===== config.mk =====
export PLATFORM = ihp-sg13g2
export DESIGN_NAME = led_pwm_fader
export DESIGN_NICKNAME = d
export VERILOG_FILES = /design/src/rtl/led_pkg.sv /design/src/rtl/led_pwm_channel.sv /design/src/rtl/led_pwm_fader.sv
export SDC_FILE = /design/constraint.sdc
export NUM_CORES = 1
export LEC_CHECK = 0
export BUFFER_PORTS_ARGS = -buffer_cell sg13g2_buf_2
export CAP_MARGIN = 20
export CORE_AREA = 24 24 191 194
export DETAILED_ROUTE_END_ITERATION = 8
export DIE_AREA = 0 0 215 218
export HOLD_SLACK_MARGIN = 0.12
export MAX_ROUTING_LAYER = Metal4
export PLACE_DENSITY = 0.62
export SYNTH_ARGS = -nofsm -noshare
export SYNTH_HDL_FRONTEND = slang
export SYNTH_SLANG_ARGS = --single-unit

===== constraint.sdc =====
create_clock -name osc_clk -period 2.72 [get_ports osc_clk]
set_input_delay 0.272 -clock osc_clk [delete_from_list [all_inputs] [get_ports osc_clk]]
set_output_delay 0.272 -clock osc_clk [all_outputs]
set_load 0.02 [all_outputs]

===== src/rtl/led_pkg.sv =====
// Shared definitions for the LED PWM fader.
// Holds the per-channel state encoding and the default sizing constants
// used by led_pwm_fader and led_pwm_channel.
package led_pkg;

  // Channel state encoding. The values are fixed so that the low bit alone
  // tells a ramping state (RISE, FALL) from a settled one (OFF, ON).
  localparam logic [1:0] ST_OFF  = 2'b00;
  localparam logic [1:0] ST_RISE = 2'b01;
  localparam logic [1:0] ST_ON   = 2'b10;
  localparam logic [1:0] ST_FALL = 2'b11;

  // Default sizing.
  localparam int unsigned DEF_CH         = 4;
  localparam int unsigned DEF_PWM_BITS   = 8;
  localparam int unsigned DEF_STEP_DIV   = 16;
  localparam bit          DEF_ACTIVE_LOW = 1'b1;

endpackage : led_pkg


===== src/rtl/led_pwm_channel.sv =====
// One LED channel: fade FSM, saturating duty ramp, duty shadow register
// and the PWM compare.
// Ports:
//   osc_clk       - oscillator clock
//   rst_i         - asynchronous active-high reset
//   led_in_i      - target level for this channel (1 = lit)
//   step_tick_i   - one-cycle ramp step strobe from the shared prescaler
//   pwm_cnt_i     - shared PWM counter
//   shadow_load_i - high on the last cycle of each PWM period
//   on_o          - raw compare result (before enable and polarity)
//   busy_o        - channel is in RISE or FALL
module led_pwm_channel
  import led_pkg::*;
#(
  parameter int unsigned PWM_BITS = DEF_PWM_BITS
) (
  input  logic                osc_clk,
  input  logic                rst_i,
  input  logic                led_in_i,
  input  logic                step_tick_i,
  input  logic [PWM_BITS-1:0] pwm_cnt_i,
  input  logic                shadow_load_i,
  output logic                on_o,
  output logic                busy_o
);

  localparam logic [PWM_BITS-1:0] MAX = '1;
  localparam logic [PWM_BITS-1:0] ONE = PWM_BITS'(1);

  logic [1:0]          state_q, state_d, dir_state;
  logic [PWM_BITS-1:0] duty_q, duty_d;
  logic [PWM_BITS-1:0] shadow_q, shadow_d;

  always_comb begin
    // NOTE: every signal assigned in this block gets a default first, so no
    // path leaves it unassigned and no latch is inferred.
    dir_state = state_q;
    duty_d    = duty_q;
    state_d   = state_q;
    shadow_d  = shadow_q;

    // Direction follows led_in first; a step_tick on the same cycle then
    // moves the duty in the new direction.
    case (state_q)
      ST_OFF:  if (led_in_i)  dir_state = ST_RISE;
      ST_RISE: if (!led_in_i) dir_state = ST_FALL;
      ST_ON:   if (!led_in_i) dir_state = ST_FALL;
      ST_FALL: if (led_in_i)  dir_state = ST_RISE;
      default: dir_state = ST_OFF;
    endcase

    // Saturating ramp: duty never wraps past 0 or MAX.
    if (step_tick_i) begin
      if (dir_state == ST_RISE && duty_q != MAX)
        duty_d = duty_q + ONE;
      else if (dir_state == ST_FALL && duty_q != '0)
        duty_d = duty_q - ONE;
    end

    // Settle once the ramp has reached its end point.
    state_d = dir_state;
    if (dir_state == ST_RISE && duty_d == MAX)
      state_d = ST_ON;
    else if (dir_state == ST_FALL && duty_d == '0)
      state_d = ST_OFF;

    // Duty is only sampled into the compare at a period boundary, so a
    // ramp step never changes the period currently being emitted.
    if (shadow_load_i)
      shadow_d = duty_q;
  end

  // NOTE: asynchronous reset in the sensitivity list, and non-blocking
  // assignments for all state so every register samples pre-edge values.
  always_ff @(posedge osc_clk or posedge rst_i) begin
    if (rst_i) begin
      state_q  <= ST_OFF;
      duty_q   <= '0;
      shadow_q <= '0;
    end else begin
      state_q  <= state_d;
      duty_q   <= duty_d;
      shadow_q <= shadow_d;
    end
  end

  // Lit for the first shadow_q counts of each period; MAX is solid on.
  assign on_o   = (shadow_q == MAX) | (shadow_q > pwm_cnt_i);
  assign busy_o = (state_q == ST_RISE) | (state_q == ST_FALL);

endmodule : led_pwm_channel


===== src/rtl/led_pwm_fader.sv =====
// LED PWM fader: takes a per-channel on/off pattern and drives each LED pin
// with PWM whose duty ramps up/down instead of switching hard.
// Ports:
//   osc_clk   - oscillator clock (single domain)
//   rst       - asynchronous active-high reset
//   led_in    - target pattern, 1 = channel lit
//   enable    - 0 forces pins dark and freezes ramps
//   led_out   - registered PWM drive to the pins, polarity per ACTIVE_LOW
//   ramp_busy - registered, 1 while any channel is ramping
module led_pwm_fader
  import led_pkg::*;
#(
  parameter int unsigned CH         = DEF_CH,
  parameter int unsigned PWM_BITS   = DEF_PWM_BITS,
  parameter int unsigned STEP_DIV   = DEF_STEP_DIV,
  parameter bit          ACTIVE_LOW = DEF_ACTIVE_LOW
) (
  input  logic          osc_clk,
  input  logic          rst,
  input  logic [CH-1:0] led_in,
  input  logic          enable,
  output logic [CH-1:0] led_out,
  output logic          ramp_busy
);

  localparam logic [CH-1:0]       OFF_LEVEL = {CH{ACTIVE_LOW}};
  localparam logic [STEP_DIV-1:0] PRE_ONE   = STEP_DIV'(1);
  localparam logic [PWM_BITS-1:0] PWM_ONE   = PWM_BITS'(1);

  logic [STEP_DIV-1:0] presc_q, presc_d;
  logic [PWM_BITS-1:0] pwm_cnt_q, pwm_cnt_d;
  logic [CH-1:0]       led_out_q, led_out_d;
  logic                ramp_busy_q, ramp_busy_d;

  logic                step_tick;
  logic                shadow_load;
  logic [CH-1:0]       ch_on;
  logic [CH-1:0]       ch_busy;

  // Prescaler holds while disabled, so ramps resume exactly where they froze.
  assign step_tick   = enable & (presc_q == '1);
  assign shadow_load = (pwm_cnt_q == '1);

  always_comb begin
    presc_d     = enable ? presc_q + PRE_ONE : presc_q;
    pwm_cnt_d   = pwm_cnt_q + PWM_ONE;
    led_out_d   = (ch_on & {CH{enable}}) ^ OFF_LEVEL;
    ramp_busy_d = |ch_busy;
  end

  always_ff @(posedge osc_clk or posedge rst) begin
    if (rst) begin
      presc_q     <= '0;
      pwm_cnt_q   <= '0;
      led_out_q   <= OFF_LEVEL;
      ramp_busy_q <= 1'b0;
    end else begin
      presc_q     <= presc_d;
      pwm_cnt_q   <= pwm_cnt_d;
      led_out_q   <= led_out_d;
      ramp_busy_q <= ramp_busy_d;
    end
  end

  for (genvar i = 0; i < CH; i++) begin : g_ch
    led_pwm_channel #(
      .PWM_BITS (PWM_BITS)
    ) u_ch (
      .osc_clk       (osc_clk),
      .rst_i         (rst),
      .led_in_i      (led_in[i]),
      .step_tick_i   (step_tick),
      .pwm_cnt_i     (pwm_cnt_q),
      .shadow_load_i (shadow_load),
      .on_o          (ch_on[i]),
      .busy_o        (ch_busy[i])
    );
  end

  assign led_out   = led_out_q;
  assign ramp_busy = ramp_busy_q;

endmodule : led_pwm_fader


* Yosys cells after proc, flatten, opt, wreduce, memory -nomap -nowiden
Cells that the tools add are included.
** Word-level totals
- Flip-flop bits (word level) :: 101
- Output and inout bits :: 5
** Cells by class
- Add/subtract/negate cells :: 10
- Order comparisons :: 4
- Equal/unequal tests :: 34
- Multiplexer cells :: 32
- Bitwise logic cells :: 11
- Reductions and logical operators :: 37
** Operators with widths (number)
- two-way mux 8 bit :: 12
- == test 8 bit, second input constant :: 9
- adder 8 x 1 -> 8 bit, second input constant :: 5
- > comparator 8 bit :: 4
- logical NOT 8 bit :: 4
- two-way mux 2 bit :: 16
- != test 8 bit, second input constant :: 4
- nonzero test 8 bit :: 4
- subtractor 8 x 1 -> 8 bit, second input constant :: 4
- == test 2 bit, second input constant :: 12
- adder 16 x 1 -> 16 bit, second input constant :: 1
- == test 16 bit, second input constant :: 1
- == test 2 x 1 -> 1 bit, second input constant :: 8
- logical AND 1 bit :: 16
- case mux 2 bit (2 select lines) :: 4
- OR reduction 2 bit :: 8
- logical NOT 2 bit :: 4
- bitwise OR 1 bit :: 8
- AND 4 bit :: 1
- inverter 4 bit :: 1
- OR reduction 4 bit :: 1
- AND 1 bit :: 1

* Logic depth before layout (Yosys ltp)
Gate-level depths: netlist of the first run.
- Depth in word-level cells :: 12
- Gate-level depth with buffers :: 13
- Gate-level depth less buffers :: 9

* Cells and area by module
A second synthesis of the first run with hierarchy kept.
** Second synthesis, totals
- Cell total of the unflattened synthesis :: 779
- Area, all modules :: 12337.6 µm²
** By module, submodules not included
- led_pwm_channel :: times used 4, cells an instance 170, area an instance 2543.7 µm²
- led_pwm_fader :: times used 1, cells an instance 99, area an instance 2162.8 µm²

* Least setup slack after synthesis of the first run
OpenSTA, ideal clock, no wires.
- Path kind :: input-to-reg
- Start point :: input enable
- End point :: register g_ch[2].u_ch.state_q[1]
- Library setup time :: 0.118 ns
- Arrival :: 1.647 ns
- Path slack :: 0.955 ns
- Stages on the path :: 12
- Cell sequence :: buf_8 -> nand4_1 -> buf_4 -> or4_1 -> buf_4 -> or2_1 -> buf_8 -> buf_16 -> a21oi_1 -> mux2_1 -> nor4_1 -> nand2b_1
** Between the ends
- Cells in the longest elaborated chain, start to end :: 6
- Elaborated cells between the ends (all ways) :: 8
** RTL lines
- start, declared :: RTL line led_pwm_fader.sv:21 : input logic enable,
- AND 1 bit * :: RTL line led_pwm_fader.sv:41 : assign step_tick = enable & (presc_q == '1);
- two-way mux 8 bit * :: RTL line led_pwm_channel.sv:53 : if (step_tick_i) begin
- logical NOT 8 bit :: RTL line led_pwm_channel.sv:64 : else if (dir_state == ST_FALL && duty_d == '0)
- logical AND 1 bit :: RTL line led_pwm_channel.sv:64
- two-way mux 2 bit :: RTL line led_pwm_channel.sv:64
- two-way mux 2 bit * :: RTL line led_pwm_channel.sv:62 : if (dir_state == ST_RISE && duty_d == MAX)
- net g_ch[2].u_ch.state_d[1] :: RTL line led_pwm_channel.sv:30 : logic [1:0] state_q, state_d, dir_state;
- end signal, assigned :: RTL line led_pwm_channel.sv:81 : state_q <= state_d;
- end, declared :: RTL line led_pwm_channel.sv:30
Mark *: on every way through the listed nets, which the timed path passes. The rest lies on a longest branch.
A chain may end at the register's enable or synchronous reset.

* Final worst setup path of the first run
- Start point :: input enable
- End point :: register g_ch[0].u_ch.state_q[1]
** Between the ends
- Cells in the longest elaborated chain, start to end :: 6
- Elaborated cells between the ends (all ways) :: 8
** RTL lines (RTL line)
- AND 1 bit * :: led_pwm_fader.sv:41
- two-way mux 8 bit * :: led_pwm_channel.sv:53
- logical NOT 8 bit :: led_pwm_channel.sv:64
- logical AND 1 bit :: led_pwm_channel.sv:64
- two-way mux 2 bit :: led_pwm_channel.sv:64
- two-way mux 2 bit * :: led_pwm_channel.sv:62
- net g_ch[0].u_ch.state_d[1] :: led_pwm_channel.sv:30
- end signal, assigned :: led_pwm_channel.sv:81
- end, declared :: led_pwm_channel.sv:30
Marks and branches as above.

==> out/results.ini, run 1 <==
[sta]
postLayoutSetupSlackWorst_ps = 441
fin_tns_setup_ps = 0
drv_slew = 0
clock_skew_ps = 30.0
rsz0062_at_grt = false
worst-slew-pin-transition_ps = 415
slew_headroom = 0.835
drv_fanout = 1
max_clock_freq_mhz = 439
post-route-period-util = 0.838
final-hold-violation-count = 0
holdWs_ps = 267
period_needed_ps = 2280
setup_viol = 0

[cts]
cts-root-buf = buf_8
numCtsBuffers = 17
cts_tree = done
clk_path_buf_depth = 2
htree_levels = 4
clock_sinks = 101
clock_latency_ps = 320
postCtsResizedCells = 0
path_clk_slew_ps = 30

[grt]
grt.overflow.total = 0
use_metal3 = 0.0981
use_metal2 = 0.130
grt_max_degree = 17
grt.total_usage = 0.0776
grt_pass1_wl_um = 31200
antenna_found_initial = 0
grt.busiest_layer = Metal2
metal4_usage = 0
grt_pass1_vias = 5074

[routing]
wl_per_cell_um = 26.3
vias_per_cell = 6.88
dr_wl_metal3_um = 9090
dr_total_vias = 4983
drtPass1Iterations = 4
wl_metal2_um = 9370
postRouteAntennaNets = 0
drt_iter0_markers = 296
drc = 0
wl_metal4_um = 596
wirelength_um = 19100

[power_and_ir_drop]
pwr-share-comb = 0.046
powerDensity_mw_per_mm2 = 310
seqPwrFrac = 0.583
peakVddDrop_v = 0.00282
p_sw_uw = 587
p_total_mw = 3.62
swShare = 0.162
internal-power_mw = 3.03
power_frac_clock = 0.372
total_leakage_power_nw = 1060

[synthesis]
syn_inst = 692
yosysTopAreaCell = dfrbpq_1
synth_top_area_share = 0.452
synthTopCellsByCount = 101 x dfrbpq_1, 62 x o21ai_1, 52 x inv_1
ys_types = 36
synth_seq_cells = 101
avgSynthCellArea_um2 = 15.8
yosysWarnings = 1
ys_top_cells_by_area = dfrbpq_1 45%, o21ai_1 5.1%, xnor2_1 4.0%, mux2_1 4.0%, nand2_1 3.4%
yosysSeqAreaShare = 0.452
yosysMostFrequentCell = dfrbpq_1
synth_top_flop_cell = dfrbpq_1
synth_nets = 699
syn_area_mm2 = 0.0110

[place]
place_hpwl_um = 14600
gp_congestion = 0.556
pre_cts_ws_ps = 528
place_inst = 695
port_buffers = 11

[floorplanning]
start_util = 0.396
taps = 0
die_width_um = 215
dieArea_mm2 = 0.0469
num_io_pins = 12
core_mm2 = 0.0277
die_y_um = 218
placementRows = 44

[setup_path]
worstSetupPathType = primary input to flip-flop
rrSetupSlack_ps = 670
cp.arrival_ps = 2460
worstSetupEndpointType = flip-flop
r2r-end = g_ch[0].u_ch.state_q[1]
worstPathMaxFanout = 8
reg2reg_depth = 9
cp_data_required_time_ps = 2900
r2r-start = presc_q[0]
cp-start-kind = primary input

[final_layout]
final_nets = 722
num_antenna_cells = 0
layoutNonFillerInstCount = 724
syn_to_final_growth_pct = 6.52
drive_above_1_share = 0.0622
fillCellCount = 1696

[run_status]
outcome = complete, but fails checks
violations = max-fanout violations

[min_path]
min_from = led_in[2]
hp-class = primary input to flip-flop
hold_depth = 4
hold_path_end = g_ch[2].u_ch.state_q[0]

[flow_run]
cap_violations = 0

sequential cells by signal (all words and copies together), names as in the netlist:
| register | flops |
|---|---|
| g_ch.u_ch.shadow_q | 32 |
| ramp_busy | 1 |
| led_out | 4 |
| pwm_cnt_q | 8 |
| presc_q | 16 |
| g_ch.u_ch.state_q | 8 |
| g_ch.u_ch.duty_q | 32 |
critical path, stage by stage:
cell,delay [ps]
dlygate4sd3_1,350
buf_2,110
nand4_1,260
or4_1,340
or2_1,190
buf_1,200
a21oi_1,150
xnor2_1,150
nand2b_1,110
or4_1,200
a21o_1,120
layer usage:
metal / up-vias / part of all wire
Metal1: 2542 / -
Metal2: 2307 / 0.49
Metal3: 134 / 0.48
Metal4: 0 / 0.031
Metal5: - / 0
through the flow:
step                instance area (um^2)   util
floorplan                          11000      -
global placement                   10800  0.392
detailed placement                 10800  0.392
CTS                                11700  0.421
global route                       11700  0.421
finish                             11700  0.421
logic make-up (layout without fill, tap and decap cells):
logic type	count (synthesis)	in the layout	synth area share
XOR/XNOR	48	48	0.0636
buffers and inverters	104	136	0.0742
flip-flops	101	101	0.452
AND/OR/NAND/NOR	290	290	0.255
AO/OA/AOI/OAI	125	125	0.116
multiplexers	24	24	0.0397
power by group through the flow:
stage          clock network, mW  logic, mW  registers [mW]
5_1_grt                     1.45      0.184            2.11
3_3_place_gp                   0      0.156            2.13
4_1_cts                     1.37      0.164            2.11
3_5_place_dp                   0      0.161            2.13
6_report                    1.34      0.165            2.11
2_1_floorplan                  0      0.133            2.12
cell usage in the layout, fill, tap and decap left out, drive strengths merged:
cell,Yosys,final
nor4,19,19
dlygate4sd3,0,1
a22oi,23,23
and2,16,16
mux2,24,24
or2,11,11
nand2,51,51
nor2,42,42
a21oi,25,25
nand3b,12,12
and4,11,11
a21o,4,4
a221oi,11,11
nand4,18,18
buf,51,71
or4,9,9
xnor2,30,30
dfrbpq,101,101
inv,53,64
nor2b,10,10
o21ai,62,62
nand3,35,35
xor2,18,18
and3,7,7
nor3,29,29
or3,1,1
nand2b,19,19
worst max-delay path by stage:
stage,startpoint,to,slack [ps],cells after the start
detailed placement,enable,g_ch[0].u_ch.state_q[1],530,10
finish,enable,g_ch[0].u_ch.state_q[1],440,11
global route,enable,g_ch[1].u_ch.state_q[1],260,11
floorplan,rst,g_ch[0].u_ch.duty_q[0],500,1
CTS,presc_q[1],g_ch[0].u_ch.state_q[1],690,9
global placement,enable,g_ch[0].u_ch.state_q[1],570,10
area by class of cell:
cell class | count | area (um^2) | share of cell area
sequential | 101 | 4950 | 0.424
timing repair buffer | 55 | 428 | 0.0367
multi-input combinational | 487 | 5200 | 0.445
clock buffer | 17 | 749 | 0.0642
inverter | 53 | 290 | 0.0249
clock inverter | 11 | 59.9 | 0.00513
repair_timing:
item	in CTS	in global routing
hold buffers	0	1
endpoints found under the setup margin	0	0
hold endpoints to repair	0	1
setup buffers	0	0
No activity file was read; power rests on OpenSTA's default activity.
==> inputs of run 2 (changes only) <==
--- a/config.mk
+++ b/config.mk
@@ -12,7 +12,7 @@
 export DIE_AREA = 0 0 215 218
 export HOLD_SLACK_MARGIN = 0.12
 export MAX_ROUTING_LAYER = Metal4
-export PLACE_DENSITY = 0.62
+export PLACE_DENSITY = 0.64
 export SYNTH_ARGS = -nofsm -noshare
 export SYNTH_HDL_FRONTEND = slang
 export SYNTH_SLANG_ARGS = --single-unit
==> constraint.sdc (replaced) <==
create_clock -name osc_clk -period 2 [get_ports osc_clk]
set_input_delay 0.2 -clock osc_clk [delete_from_list [all_inputs] [get_ports osc_clk]]
set_output_delay 0.2 -clock osc_clk [all_outputs]
set_load 0.02 [all_outputs]
==> out/results.ini, run 2 (synthesis gave the netlist of run 1 again) <==
[routing]
postRouteAntennaNets = 0  ; unchanged
drtPass1Iterations = 5  ; +1
dr_total_vias = 5090  ; +2.1%
wirelength_um = 19400  ; +2.0%
drc = 0  ; unchanged
vias_per_cell = 6.97  ; +1.3%
drt_iter0_markers = 340  ; +15%
wl_per_cell_um = 26.6  ; +1.2%

[floorplanning]
taps = 0  ; unchanged
start_util = 0.396  ; unchanged
core_mm2 = 0.0277  ; unchanged
dieArea_mm2 = 0.0469  ; unchanged
num_io_pins = 12  ; unchanged
die_width_um = 215  ; unchanged
die_y_um = 218  ; unchanged
placementRows = 44  ; unchanged

[final_layout]
fillCellCount = 1678  ; -1.1%
num_antenna_cells = 0  ; unchanged
stdcell_area_mm2 = 0.0118  ; +0.81%
mostFrequentLayoutCells = 101 x dfrbpq_1, 62 x inv_1, 62 x o21ai_1, 51 x nand2_1, 39 x nor2_1
reg.largest.list = g_ch.u_ch.duty_q x32, g_ch.u_ch.shadow_q x32, presc_q x16
layoutNonFillerInstCount = 730  ; +0.83%
fin_util = 0.425  ; +0.00341
syn_to_final_growth_pct = 7.39
final_common_cell = dfrbpq_1
drive_above_1_share = 0.0795  ; +0.0173
final_nets = 728  ; +0.83%

[setup_path]
worstSetupEndpointType = flip-flop
r2r-end = g_ch[0].u_ch.state_q[1]
worstSetupPathType = flip-flop to flip-flop
cp_data_required_time_ps = 2190  ; -710 ps
worstPathMaxFanout = 7  ; -1
reg2reg_depth = 10  ; +1
cp.arrival_ps = 1990  ; -470 ps
rrSetupSlack_ps = 200  ; -470 ps
cp-start-kind = flip-flop
r2r-start = presc_q[0]

[cts]
clock_sinks = 101  ; unchanged
cts-root-buf = buf_8
cts_tree = done
clk_path_buf_depth = 2  ; unchanged
postCtsHoldBufs = 0  ; unchanged
path_clk_slew_ps = 30  ; about the same
numCtsBuffers = 17  ; unchanged
clock_latency_ps = 300  ; -20 ps
htree_levels = 4  ; unchanged

[sta]
max_clock_freq_mhz = 556
clock_skew_ps = 9.32  ; -20.7 ps
fin_tns_setup_ps = 0  ; unchanged
final-hold-violation-count = 0  ; unchanged
drv_fanout = 1  ; unchanged
slew_headroom = 0.843  ; +0.00816
period_needed_ps = 1800
rsz0062_at_grt = false
drv_slew = 0  ; unchanged
post-route-period-util = 0.900
setup_viol = 0  ; unchanged
worst-slew-pin-transition_ps = 394  ; -20.5 ps

[place]
dpl-instance-area_mm2 = 0.0109  ; +0.89%
gp_congestion = 0.560  ; +0.81%
place_hpwl_um = 14800  ; +1.7%
place_inst = 701  ; +0.86%
port_buffers = 11  ; unchanged

[power_and_ir_drop]
peakVddDrop_v = 0.00680  ; +140%
powerDensity_mw_per_mm2 = 419  ; +35%
p_total_mw = 4.93  ; +36%
total_leakage_power_nw = 1050  ; -0.23%

[grt]
grt_pass1_vias = 5037  ; -0.73%
grt.total_usage = 0.0796  ; +0.00198
antenna_found_initial = 0  ; unchanged
grt.overflow.total = 0  ; unchanged
grt_pass1_wl_um = 31800  ; +2.1%
grt_max_degree = 17  ; unchanged

[run_status]
outcome = complete, but fails checks
violations = max-fanout violations

[min_path]
hp-class = primary input to async pin

[flow_run]
cap_violations = 0  ; unchanged

-- run 2: cell types whose count changed in the layout (fill, tap and decap cells not counted), sizes merged --
cell,previous run,this run
buf,71,78
dlygate4sd3,1,0
-- run 2: through the flow --
stage                     hold slack [ps]  setup WS, ps
final                                 182           200
after global routing                  174         0.655
after floorplan                       256           307
after global placement                271           122
after CTS                             174          93.6
after detailed placement              272          67.2
-- run 2: layout make-up --
cell class / instances / area, um^2 / area share
multi-input combinational: 487 / 5200 / 0.442
clock buffer: 17 / 749 / 0.0637
clock inverter: 11 / 59.9 / 0.00509
inverter: 53 / 292 / 0.0248
timing repair buffer: 61 / 521 / 0.0443
sequential: 101 / 4950 / 0.421
-- run 2: power by group --
group / internal [mW] / switching [mW]
Combinational: 0.0949 / 0.135
Clock: 1.21 / 0.615
Sequential: 2.81 / 0.0573
-- run 2: metal layers --
metal / share of wire / track usage / vias up / wire length, um
Metal1: - / - / 2563 / -
Metal2: 0.51 / 0.140 / 2360 / 9890
Metal3: 0.45 / 0.0926 / 167 / 8650
Metal4: 0.046 / 0.00279 / 0 / 898
Metal5: 0 / - / - / 0
-- run 2: repair_timing --
action / 4_1_cts / 5_1_grt
gates resized for setup: 0 / 2
setup buffers: 0 / 1
endpoints found under the setup margin: 0 / 6
-- run 2: how the worst max path moves through the flow --
stage / start / end / slack [ps] / cells past startpoint
2_1_floorplan: enable / g_ch[2].u_ch.state_q[1] / 310 / 12
3_3_place_gp: enable / g_ch[1].u_ch.state_q[1] / 120 / 11
5_1_grt: presc_q[0] / g_ch[2].u_ch.state_q[1] / 0.7 / 10
6_report: presc_q[0] / g_ch[0].u_ch.state_q[1] / 200 / 10
4_1_cts: presc_q[0] / g_ch[1].u_ch.state_q[1] / 90 / 10
3_5_place_dp: enable / g_ch[1].u_ch.state_q[1] / 70 / 11
-- run 2: worst max-delay path, cell delays in order (launching register included) --
cell      delay [ps]
dfrbpq_1         220
nand4_1          100
buf_2            140
or4_1            250
nor4_2           140
buf_8            130
nand3_1           90
a22oi_1          160
nand4_1          170
nor4_2           170
a21o_1           110
==> inputs of run 3 (changes only) <==
--- a/config.mk
+++ b/config.mk
@@ -11,8 +11,8 @@
 export DETAILED_ROUTE_END_ITERATION = 8
 export DIE_AREA = 0 0 215 218
 export HOLD_SLACK_MARGIN = 0.12
-export MAX_ROUTING_LAYER = Metal4
 export PLACE_DENSITY = 0.64
 export SYNTH_ARGS = -nofsm -noshare
 export SYNTH_HDL_FRONTEND = slang
 export SYNTH_SLANG_ARGS = --single-unit
+export TNS_END_PERCENT = 30
==> out/results.ini, run 3 (synthesis gave the netlist of run 1 again) <==
[setup_path]
crit_end = g_ch[2].u_ch.state_q[1]
r2r-end = g_ch[2].u_ch.state_q[1]
r2r-start = presc_q[0]
reg2reg_depth = 10  ; unchanged
rrSetupSlack_ps = 200  ; about the same
setup.worst_path.start = presc_q[0]
cp.arrival_ps = 1980  ; about the same
worstSetupEndpointType = flip-flop
worstPathMaxFanout = 7  ; unchanged
worstSetupPathType = flip-flop to flip-flop
cp_data_required_time_ps = 2180  ; about the same
cp-start-kind = flip-flop

[sta]
setup_viol = 0  ; unchanged
drv_slew = 0  ; unchanged
slew_headroom = 0.839  ; -0.00359
post-route-period-util = 0.900  ; about the same
max_clock_freq_mhz = 556  ; about the same
fin_tns_setup_ps = 0  ; unchanged
worst-slew-pin-transition_ps = 403  ; +8.99 ps
clock_skew_ps = 7.79  ; -1.53 ps
rsz0062_at_grt = false
final-hold-violation-count = 0  ; unchanged
holdWs_ps = 186  ; +4.17 ps
drv_fanout = 1  ; unchanged
period_needed_ps = 1800  ; +0.0410 ps

[place]
place_inst = 701  ; unchanged
port_buffers = 11  ; unchanged
gp_congestion = 0.459  ; -18%
place_hpwl_um = 14800  ; unchanged

[grt]
grt_max_degree = 17  ; unchanged
grt.busiest_layer = Metal2
grt.total_usage = 0.0579  ; -0.0217
antenna_found_initial = 0  ; unchanged
grt_pass1_vias = 4999  ; -0.75%
grt.overflow.total = 0  ; unchanged
metal4_usage = 0.000559  ; -0.00223
use_metal2 = 0.145  ; +0.00493
grt_pass1_wl_um = 31800  ; about the same
use_metal3 = 0.0913  ; -0.00134

[floorplanning]
die_y_um = 218  ; unchanged
num_io_pins = 12  ; unchanged
core_mm2 = 0.0277  ; unchanged
dieArea_mm2 = 0.0469  ; unchanged
taps = 0  ; unchanged
die_width_um = 215  ; unchanged
placementRows = 44  ; unchanged
start_util = 0.396  ; unchanged

[cts]
postCtsHoldBufs = 0  ; unchanged
htree_levels = 4  ; unchanged
clock_sinks = 101  ; unchanged
cts-root-buf = buf_8
clock_latency_ps = 300  ; about the same
cts_tree = done
clk_path_buf_depth = 2  ; unchanged
path_clk_slew_ps = 30  ; about the same
numCtsBuffers = 17  ; unchanged

[min_path]
hp-class = primary input to async pin

[final_layout]
layoutNonFillerInstCount = 730  ; unchanged
final_nets = 728  ; unchanged
fin_util = 0.425  ; unchanged
mostFrequentLayoutCells = 101 x dfrbpq_1, 62 x inv_1, 62 x o21ai_1, 51 x nand2_1, 39 x nor2_1
syn_to_final_growth_pct = 7.39  ; unchanged
num_antenna_cells = 0  ; unchanged
drive_above_1_share = 0.0795  ; unchanged
final_common_cell = dfrbpq_1
fillCellCount = 1678  ; unchanged
reg.largest.list = g_ch.u_ch.duty_q x32, g_ch.u_ch.shadow_q x32, presc_q x16

[power_and_ir_drop]
peakVddDrop_v = 0.00684  ; +0.53%
powerDensity_mw_per_mm2 = 419  ; about the same
total_leakage_power_nw = 1050  ; unchanged
p_total_mw = 4.94  ; about the same

[routing]
postRouteAntennaNets = 0  ; unchanged
wirelength_um = 19400  ; -0.23%
wl_per_cell_um = 26.6  ; -0.23%
vias_per_cell = 6.94  ; -0.45%
dr_total_vias = 5067  ; -0.45%
drc = 0  ; unchanged
drtPass1Iterations = 5  ; unchanged
drt_iter0_markers = 302  ; -11%

[run_status]
violations = max-fanout violations
outcome = complete, but fails checks

[flow_run]
cap_violations = 0  ; unchanged

-- run 3: cell counts in the layout (fill, tap and decap cells not counted) --
Identical to the previous run, type by type.
-- run 3: layer usage --
metal   vias up  wire length [um]
Metal5        -                 0
Metal4        0               806
Metal3      172              8570
Metal2     2333             10000
Metal1     2562                 -
-- run 3: how the worst min path moves through the flow --
| stage | to | slack [ps] | cells after the start |
|---|---|---|---|
| after CTS | g_ch[2].u_ch.state_q[1] | 170 | 4 |
| after global routing | g_ch[0].u_ch.state_q[1] | 180 | 2 |
| after global placement | pwm_cnt_q[1] | 270 | 1 |
| after detailed placement | pwm_cnt_q[1] | 270 | 1 |
| final | g_ch[0].u_ch.state_q[1] | 190 | 2 |
| after floorplan | pwm_cnt_q[1] | 260 | 1 |
-- run 3: power by group --
group | switching [mW] | internal [mW] | total, mW
clock | 0.619 | 1.21 | 1.83
combinational | 0.134 | 0.0949 | 0.229
sequential | 0.0581 | 2.81 | 2.87
-- run 3: layout make-up --
type | count | area, um^2 | area share
Clock buffer | 17 | 749 | 0.0637
Inverter | 53 | 292 | 0.0248
Clock inverter | 11 | 59.9 | 0.00509
Multi-Input combinational cell | 487 | 5200 | 0.442
Timing Repair Buffer | 61 | 521 | 0.0443
Sequential cell | 101 | 4950 | 0.421
-- run 3: stage by stage --
| stage | cell area [um^2] | worst slack, ps |
|---|---|---|
| floorplan | 11000 | 307 |
| global placement | 10900 | 122 |
| detailed placement | 10900 | 67.2 |
| CTS | 11800 | 93.6 |
| global route | 11800 | 1.53 |
| finish | 11800 | 200 |
-- run 3: worst max-delay path, cell delays in order, from the launching register on --
cell      delay, ps
dfrbpq_1        220
nand4_1         100
buf_2           140
or4_1           220
buf_1           130
nor2_2          220
o21ai_1         100
xnor2_1         130
nand4_1         140
nor4_1          170
nand2b_1        110
-- run 3: timing repair --
item	4_1_cts	5_1_grt
setup buffers	0	1
endpoints found under the setup margin	0	6
endpoints found under the hold margin	0	0
gates resized for setup	0	2
